===== src/rtl/vending_pkg.sv =====
// Shared types and constants for the vending machine datapath: FSM state codes,
// recipe encodings and the tick rate of the divided clock.
package vending_pkg;

  localparam int unsigned TICK_HZ = 32'd100;

  localparam logic [2:0] STEP_IDLE   = 3'd0;
  localparam logic [2:0] STEP_WATER  = 3'd1;
  localparam logic [2:0] STEP_COFFEE = 3'd2;
  localparam logic [2:0] STEP_CREAM  = 3'd3;
  localparam logic [2:0] STEP_SUGAR  = 3'd4;
  localparam logic [2:0] STEP_FINISH = 3'd5;

  typedef enum logic [2:0] {
    ST_IDLE   = STEP_IDLE,
    ST_WATER  = STEP_WATER,
    ST_COFFEE = STEP_COFFEE,
    ST_CREAM  = STEP_CREAM,
    ST_SUGAR  = STEP_SUGAR,
    ST_FINISH = STEP_FINISH
  } state_t;

  localparam logic [1:0] RCP_NONE        = 2'b00;
  localparam logic [1:0] RCP_BLACK       = 2'b01;
  localparam logic [1:0] RCP_CREAM       = 2'b10;
  localparam logic [1:0] RCP_CREAM_SUGAR = 2'b11;

  // A zero on-time would make a step vanish; every step lasts at least one tick.
  function automatic int unsigned eff_ticks(input int unsigned t);
    return (t == 32'd0) ? 32'd1 : t;
  endfunction

endpackage


===== src/rtl/coffee_dispense_sequencer_step_timer.sv =====
// Loadable down-counter that times each dispense step; it parks at zero
// rather than wrapping, so a step can only advance on an explicit reload.
module step_timer #(
  parameter int CNT_W = 10
) (
  input  logic             CLK,
  input  logic             RST,
  input  logic             load,
  input  logic [CNT_W-1:0] load_val,
  output logic             zero
);

  logic [CNT_W-1:0] cnt_r;

  // Count register: load has priority, otherwise decrement until zero.
  always_ff @(posedge CLK) begin
    if (RST) begin
      cnt_r <= {CNT_W{1'b0}};
    end else if (load) begin
      cnt_r <= load_val;
    end else if (cnt_r != {CNT_W{1'b0}}) begin
      cnt_r <= cnt_r - {{(CNT_W-1){1'b0}}, 1'b1};
    end else begin
      cnt_r <= cnt_r;
    end
  end

  assign zero = (cnt_r == {CNT_W{1'b0}});

endmodule


===== src/rtl/coffee_dispense_sequencer.sv =====
// Dispense sequencer: walks water -> coffee -> [cream -> [sugar]] -> finish,
// holding exactly one valve open per step for a programmed number of ticks.
module coffee_dispense_sequencer
  import vending_pkg::*;
#(
  parameter int unsigned T_WATER  = 32'd300,
  parameter int unsigned T_COFFEE = 32'd200,
  parameter int unsigned T_CREAM  = 32'd100,
  parameter int unsigned T_SUGAR  = 32'd100,
  parameter int          CNT_W    = 10
) (
  input  logic       CLK,
  input  logic       RST,
  input  logic       START,
  input  logic [1:0] RECIPE,
  input  logic       ABORT,
  output logic       BUSY,
  output logic       DONE,
  output logic       ABORTED,
  output logic       VALVE_WATER,
  output logic       VALVE_COFFEE,
  output logic       VALVE_CREAM,
  output logic       VALVE_SUGAR,
  output logic [2:0] STEP
);

  localparam int unsigned TW_E = eff_ticks(T_WATER);
  localparam int unsigned TC_E = eff_ticks(T_COFFEE);
  localparam int unsigned TM_E = eff_ticks(T_CREAM);
  localparam int unsigned TS_E = eff_ticks(T_SUGAR);
  localparam int unsigned MAX_WC = (TW_E > TC_E) ? TW_E : TC_E;
  localparam int unsigned MAX_MS = (TM_E > TS_E) ? TM_E : TS_E;
  localparam int unsigned MAX_T  = (MAX_WC > MAX_MS) ? MAX_WC : MAX_MS;

  localparam logic [CNT_W-1:0] LD_WATER  = CNT_W'(TW_E - 32'd1);
  localparam logic [CNT_W-1:0] LD_COFFEE = CNT_W'(TC_E - 32'd1);
  localparam logic [CNT_W-1:0] LD_CREAM  = CNT_W'(TM_E - 32'd1);
  localparam logic [CNT_W-1:0] LD_SUGAR  = CNT_W'(TS_E - 32'd1);

  if ((64'd1 << CNT_W) <= 64'(MAX_T)) begin : g_cnt_w_too_small
    $error("coffee_dispense_sequencer: CNT_W too narrow for the longest step");
  end

  state_t           state_r;
  state_t           nxt_s;
  logic [1:0]       rcp_r;
  logic             load_s;
  logic [CNT_W-1:0] load_val_s;
  logic             abort_hit_s;
  logic             tmr_zero_s;

  step_timer #(.CNT_W(CNT_W)) u_step_timer (
    .CLK      (CLK),
    .RST      (RST),
    .load     (load_s),
    .load_val (load_val_s),
    .zero     (tmr_zero_s)
  );

  // Next-state, timer reload and abort detection.
  always_comb begin
    nxt_s       = state_r;
    load_s      = 1'b0;
    load_val_s  = {CNT_W{1'b0}};
    abort_hit_s = 1'b0;
    case (state_r)
      ST_IDLE: begin
        if (START && (RECIPE != RCP_NONE) && !ABORT) begin
          nxt_s      = ST_WATER;
          load_s     = 1'b1;
          load_val_s = LD_WATER;
        end else begin
          nxt_s = ST_IDLE;
        end
      end
      ST_WATER: begin
        if (tmr_zero_s) begin
          nxt_s      = ST_COFFEE;
          load_s     = 1'b1;
          load_val_s = LD_COFFEE;
        end else begin
          nxt_s = ST_WATER;
        end
      end
      ST_COFFEE: begin
        if (tmr_zero_s && rcp_r[1]) begin
          nxt_s      = ST_CREAM;
          load_s     = 1'b1;
          load_val_s = LD_CREAM;
        end else if (tmr_zero_s) begin
          nxt_s = ST_FINISH;
        end else begin
          nxt_s = ST_COFFEE;
        end
      end
      ST_CREAM: begin
        if (tmr_zero_s && (rcp_r == RCP_CREAM_SUGAR)) begin
          nxt_s      = ST_SUGAR;
          load_s     = 1'b1;
          load_val_s = LD_SUGAR;
        end else if (tmr_zero_s) begin
          nxt_s = ST_FINISH;
        end else begin
          nxt_s = ST_CREAM;
        end
      end
      ST_SUGAR: begin
        if (tmr_zero_s) begin
          nxt_s = ST_FINISH;
        end else begin
          nxt_s = ST_SUGAR;
        end
      end
      ST_FINISH: begin
        nxt_s = ST_IDLE;
      end
      default: begin
        nxt_s = ST_IDLE;
      end
    endcase

    // DONE has already gone out in FINISH, so abort there is silent.
    if (ABORT && (state_r != ST_IDLE)) begin
      nxt_s       = ST_IDLE;
      load_s      = 1'b1;
      load_val_s  = {CNT_W{1'b0}};
      abort_hit_s = (state_r != ST_FINISH);
    end else begin
      abort_hit_s = 1'b0;
    end
  end

  // State, latched recipe and outputs registered together from the next state.
  always_ff @(posedge CLK) begin
    if (RST) begin
      state_r      <= ST_IDLE;
      rcp_r        <= RCP_NONE;
      STEP         <= STEP_IDLE;
      BUSY         <= 1'b0;
      DONE         <= 1'b0;
      ABORTED      <= 1'b0;
      VALVE_WATER  <= 1'b0;
      VALVE_COFFEE <= 1'b0;
      VALVE_CREAM  <= 1'b0;
      VALVE_SUGAR  <= 1'b0;
    end else begin
      state_r <= nxt_s;
      if ((state_r == ST_IDLE) && (nxt_s == ST_WATER)) begin
        rcp_r <= RECIPE;
      end else begin
        rcp_r <= rcp_r;
      end
      STEP         <= nxt_s;
      BUSY         <= (nxt_s != ST_IDLE);
      DONE         <= (nxt_s == ST_FINISH);
      ABORTED      <= abort_hit_s;
      VALVE_WATER  <= (nxt_s == ST_WATER);
      VALVE_COFFEE <= (nxt_s == ST_COFFEE);
      VALVE_CREAM  <= (nxt_s == ST_CREAM);
      VALVE_SUGAR  <= (nxt_s == ST_SUGAR);
    end
  end

endmodule


===== config.mk =====
export PLATFORM = asap7
export DESIGN_NAME = coffee_dispense_sequencer
export DESIGN_NICKNAME = d
export VERILOG_FILES = /design/src/rtl/vending_pkg.sv /design/src/rtl/coffee_dispense_sequencer_step_timer.sv /design/src/rtl/coffee_dispense_sequencer.sv
export SDC_FILE = /design/constraint.sdc
export NUM_CORES = 1
export LEC_CHECK = 0
export ABC_AREA = 1
export BUFFER_PORTS_ARGS = -buffer_cell BUFx4_ASAP7_75t_R
export CORE_ASPECT_RATIO = 1.1
export CORE_UTILIZATION = 50
export CORNER = TC
export CTS_BUF_LIST = BUFx4_ASAP7_75t_R BUFx8_ASAP7_75t_R
export CTS_CLUSTER_DIAMETER = 30
export DETAILED_ROUTE_END_ITERATION = 16
export PLACE_DENSITY_LB_ADDON = 0.05
export SYNTH_ARGS = -nofsm -noshare
export SYNTH_HDL_FRONTEND = slang
export SYNTH_SLANG_ARGS = --single-unit

===== constraint.sdc =====
# times in ps, capacitances in fF
create_clock -name CLK -period 350 [get_ports CLK]
set_input_delay 35 -clock CLK [delete_from_list [all_inputs] [get_ports CLK]]
set_output_delay 35 -clock CLK [all_outputs]
set_load 5 [all_outputs]

==> results.json, run 1 <==
{
  "clock_skew_ps": 2.44,
  "clock_path_buffers": 2,
  "worstMarginPinSlew_ps": 69.5,
  "dieWidth_microns": 7.70,
  "dp_slack_ps": 56.2,
  "crit-reg2reg-launch": "state_r[0]",
  "htreeDepth": 1,
  "worstRegToRegCells": 8,
  "min_period_ps": 293,
  "ir_worst_vdd_v": 0.0100,
  "netlist_area_sq_um": 17.9,
  "pwr_density_cell_mw_per_mm2": 18100,
  "rsz0062_at_grt": "no",
  "cts_tree": "built",
  "hold_viol": 0,
  "crit_chain": "INVx3 -> OR3x1 -> NOR2x2 -> INVx1 -> NAND3x2 -> NOR2x2 -> NOR2x2 -> AND2x4",
  "finalPower_mw": 0.382,
  "grt_pass1_vias": 1115,
  "cts_root_buf": "BUFx4",
  "cts_resized": 0,
  "relSlewSlack": 0.783,
  "fmax_mhz": 3410,
  "clk_latency_ps": 53,
  "crit_end": "VALVE_CREAM",
  "areaGrowthSynthToFinish_pct": 17.8,
  "synth_fp_nets": 144,
  "syn_area_per_cell_sq_um": 0.130,
  "ys_seq_area_frac": 0.359,
  "ys_types": 25,
  "nets": 164,
  "vias": 1063,
  "routed_via_density": 5.29,
  "cpMostUsedCell": "NOR2x2",
  "finalSetupViolCount": 0,
  "numCtsBuffers": 3,
  "boundaryPins": 16,
  "crit_arrival_ps": 336,
  "layout_commonest_cell": "DFFHQNx1",
  "cp-start-kind": "flop",
  "cpPeakStageDelay_ps": 80,
  "drt_iter0_drc": 24,
  "hold_depth": 3,
  "place_hpwl_microns": 214,
  "path_depth": 8,
  "dr.pass1.iters": 2,
  "initial_core_util": 0.531,
  "drc_errors": 0,
  "multi_input_area_sq_um": 10.3,
  "rr_endpoint": "VALVE_CREAM",
  "track_usage": 0.0551,
  "leakage_nw": 18.9,
  "register_area_sq_um": 6.42,
  "wl_microns": 250,
  "worst-setup-path-type": "flop to flop",
  "n_antenna_cell": 0,
  "cts_sinks": 22,
  "crit_family": "simple AND/OR/NAND/NOR gates",
  "cp_max_fo": 7,
  "fin_crit_sh": 0.838,
  "die-area_sq_um": 63.7,
  "grt_pass1_wl_microns": 445,
  "synth-seq-cells": 22,
  "syn_inst": 138,
  "clk_pin_slew_ps": 24,
  "timing.critical_path.slowest_stage_cell": "DFFHQNx1",
  "gr-total-overflow": 0,
  "fill_cells": 190,
  "die_y_microns": 8.27,
  "ant_nets": 0,
  "cp-end-kind": "flop",
  "max_cap_viol_count": 0,
  "layout_common_cells": "DFFHQNx1, INVx1, BUFx4",
  "holdBufCountCts": 0,
  "critPathBufInv": 2,
  "hold_path.class": "input port to flop",
  "wl_per_cell_microns": 1.24,
  "setup_slack_ps": 56.6,
  "ys_warn_count": 1,
  "outcome": "complete, no violations",
  "tns_ps": 0,
  "cp_data_required_time_ps": 393,
  "core_sq_um": 33.7,
  "r2r_setup_slack_ps": 57,
  "startpoint": "state_r[0]",
  "rows": 22,
  "grt_start_max_net_pins": 14,
  "drive_above_1_share": 0.357,
  "slew_viol_final": 0,
  "io_buffers": 15,
  "place_congestion": 0.480,
  "postCtsSetupRepairBufs": 0
}
## how the worst min path moves through the flow
stage / startpoint / end / slack (ps)
finish: RST / u_step_timer.cnt_r[6] / 11
global route: RST / u_step_timer.cnt_r[6] / 10
CTS: RST / u_step_timer.cnt_r[6] / 9
detailed placement: u_step_timer.cnt_r[9] / u_step_timer.cnt_r[9] / 65
global placement: u_step_timer.cnt_r[9] / u_step_timer.cnt_r[9] / 65
floorplan: RST / u_step_timer.cnt_r[6] / 45
## cell type report
| type | count | share of cell area |
|---|---|---|
| Clock inverter | 1 | 0.00346 |
| Tap cell | 44 | 0.0609 |
| Multi-Input combinational cell | 93 | 0.490 |
| Sequential cell | 22 | 0.304 |
| Timing Repair Buffer | 15 | 0.0726 |
| Clock buffer | 3 | 0.0145 |
| Inverter | 23 | 0.0546 |
## worst min-delay path, cell delays in order
cell and delay, ps:
BUFx4 21, OR4x1 16, NOR2x1 8
## cells in the mapped netlist
cell type	n	area, sq um
OA21x2	5	0.510
OR2x2	2	0.175
NAND3x2	1	0.292
OAI21x1	4	0.467
NOR3x1	2	0.321
OR4x1	1	0.102
INVx1	18	0.787
AOI21x1	8	0.933
AO21x1	6	0.525
AND4x1	1	0.102
OR3x1	4	0.350
NAND2x1	12	1.05
NAND2x2	6	0.875
AND2x4	4	0.583
INVx6	1	0.117
XOR2x2	4	0.642
AND3x1	5	0.437
NAND3x1	2	0.321
INVx3	1	0.0729
DFFHQNx1	22	6.42
AND2x2	4	0.350
NOR2x2	5	0.729
XNOR2x2	1	0.160
NOR2x1	16	1.40
INVx2	3	0.175
## layer usage
metal  GRT usage  up-vias  wire, microns
M6             0        0              0
M5        0.0266        0             11
M4        0.0171       12             18
M3         0.121       39            132
M7             0        -              0
M1             -      468              -
M2         0.101      544             88
## power by group
| part | leakage [nW] | switching (mW) | internal, mW | total [mW] |
|---|---|---|---|---|
| sequential | 4.90 | 0.0183 | 0.108 | 0.126 |
| clock | 0.435 | 0.0234 | 0.0168 | 0.0402 |
| combinational | 13.6 | 0.122 | 0.0934 | 0.215 |
| total | 18.9 | 0.164 | 0.218 | 0.382 |
## cells by family (layout without fill, tap and decap cells)
| kind of cell | after synthesis | in the layout | share of synthesized area |
|---|---|---|---|
| buf+inv | 23 | 42 | 0.0644 |
| compound gates | 23 | 23 | 0.136 |
| simple gates | 65 | 65 | 0.396 |
| xor+xnor | 5 | 5 | 0.0448 |
| flops | 22 | 22 | 0.359 |
## flip-flops by register name, indices dropped and copies added (netlist names)
signal,cells
DONE,1
ABORTED,1
VALVE_SUGAR,1
u_step_timer.cnt_r,10
VALVE_WATER,1
rcp_r,2
state_r,3
BUSY,1
VALVE_CREAM,1
VALVE_COFFEE,1
## per-stage QoR
stage	cells	hold slack, ps	cell area (sq um)	utilization
detailed placement	197	64.9	20.7	0.615
global route	201	9.57	21.1	0.626
CTS	201	9.50	21.1	0.626
floorplan	138	45.1	17.9	-
finish	201	10.6	21.1	0.626
global placement	197	64.8	20.7	0.615
(Power assumes the default switching activity.)
==> inputs of run 2 (changes only) <==
- clock period: 350 -> 252 ps (I/O delays scaled with it)
==> results.json, run 2 (synthesized netlist as in run 1, its figures left out) <==
{
  "outcome": "finished with violations",
  "violations": "setup timing",
  "tns_ps": -180,
  "path_depth": 8,
  "fmax_mhz": 3750,
  "drt_iter0_drc": 4,
  "final_area_sq_um": 24.1,
  "gr-total-overflow": 0,
  "place_hpwl_microns": 248,
  "clock_skew_ps": 2.38,
  "critPathBufInv": 1,
  "fin_util": 0.714,
  "clk_latency_ps": 53,
  "timing.critical_path.slowest_stage_cell": "DFFHQNx1",
  "slew_viol_final": 0,
  "grt_start_max_net_pins": 14,
  "cpMostUsedCell": "NAND2x2",
  "ir_worst_vdd_v": 0.0165,
  "layout.cells.non_filler": 229,
  "rows": 22,
  "relSlewSlack": 0.815,
  "crit_chain": "NAND2x1 -> NOR2x1 -> NAND2x2 -> NOR2x2 -> NAND2x2 -> NAND2x2 -> INVx2 -> AND4x1",
  "finalPower_mw": 0.633,
  "die-area_sq_um": 63.7,
  "dieWidth_microns": 7.70,
  "crit_arrival_ps": 309,
  "drc_errors": 0,
  "crit_family": "simple AND/OR/NAND/NOR gates",
  "setup_slack_ps": -14.8,
  "wl_microns": 301,
  "holdBufCountCts": 0,
  "core_sq_um": 33.7,
  "max_cap_viol_count": 0,
  "hold_path.class": "input port to flop",
  "htreeDepth": 1,
  "hold_depth": 3,
  "die_y_microns": 8.27,
  "track_usage": 0.0629,
  "worstRegToRegCells": 8,
  "routed_via_density": 5.31,
  "cts_sinks": 22,
  "clock_path_buffers": 2,
  "initial_core_util": 0.531,
  "dp_slack_ps": -16.6,
  "cp_max_fo": 6,
  "boundaryPins": 16,
  "cts_tree": "built",
  "areaGrowthSynthToFinish_pct": 34.5,
  "worst-setup-path-type": "flop to flop",
  "leakage_nw": 23.6,
  "cp_data_required_time_ps": 294,
  "cts_root_buf": "BUFx4",
  "fill_cells": 187,
  "layout_commonest_cell": "BUFx3",
  "finalSetupViolCount": 16,
  "worstMarginPinSlew_ps": 59.1,
  "layout_common_cells": "BUFx3, DFFHQNx1, BUFx4",
  "n_antenna_cell": 0,
  "hold_viol": 0,
  "cp-end-kind": "flop",
  "place_congestion": 0.472,
  "largestRegisters": "u_step_timer.cnt_r (10), state_r (3), rcp_r (2)",
  "ant_nets": 0,
  "fin_crit_sh": 1.06,
  "min_period_ps": 267,
  "largest_reg_flops": 10,
  "placed_cells_incl_taps": 217,
  "nets": 192,
  "vias": 1217,
  "rsz0062_at_grt": "yes",
  "dr.pass1.iters": 2,
  "cp-start-kind": "flop",
  "place_area_sq_um": 22.7,
  "grt_pass1_vias": 1211,
  "wl_per_cell_microns": 1.31,
  "drive_above_1_share": 0.503,
  "cpPeakStageDelay_ps": 61,
  "io_buffers": 15,
  "numCtsBuffers": 3,
  "pwr_density_cell_mw_per_mm2": 26300,
  "clk_pin_slew_ps": 25,
  "grt_pass1_wl_microns": 515,
  "top_register": "u_step_timer.cnt_r",
  "holdWs_ps": 1.95
}
==> run 2: where the power goes <==
group / total [mW] / switching, mW / internal (mW)
sequential: 0.167 / 0.0178 / 0.150
combinational: 0.409 / 0.205 / 0.204
clock: 0.0570 / 0.0336 / 0.0234
total: 0.633 / 0.256 / 0.377
==> run 2: worst paths after layout <==
path / start / to / slack [ps]
setup / recovery: u_step_timer.cnt_r[7] / u_step_timer.cnt_r[9] / -15
hold / removal: RST / u_step_timer.cnt_r[6] / 2
setup reg to reg: u_step_timer.cnt_r[7] / u_step_timer.cnt_r[9] / -15
hold reg to reg: u_step_timer.cnt_r[9] / u_step_timer.cnt_r[9] / 64
==> run 2: repair_timing <==
| action | in CTS | in global routing |
|---|---|---|
| hold endpoints to repair | 0 | 0 |
| setup buffers | 3 | 5 |
| cloned | 0 | 0 |
| resized for setup | 0 | 5 |
| setup endpoints to repair | 14 | 19 |
| pin swaps | 5 | 8 |
==> run 2: area by class of cell <==
class / count / area, sq um / share of cell area
clock buffers: 3 / 0.306 / 0.0127
clock inverters: 1 / 0.0729 / 0.00303
inverters: 23 / 1.18 / 0.0491
multi-input cells: 93 / 10.8 / 0.447
flip-flops and latches: 22 / 6.42 / 0.267
well taps: 44 / 1.28 / 0.0533
repair buffers: 43 / 4.04 / 0.168
==> run 2: worst min-delay path: stages <==
cell	delay (ps)
BUFx4	22
OR4x1	16
NOR2x1	8
==> run 2: routing by layer <==
metal | vias to the layer above | routed length (microns) | global-route usage
M2 | 636 | 107 | 0.122
M7 | - | 0 | 0
M6 | 0 | 0 | 0
M3 | 46 | 163 | 0.138
M5 | 0 | 8 | 0.0187
M1 | 523 | - | -
M4 | 12 | 22 | 0.0237
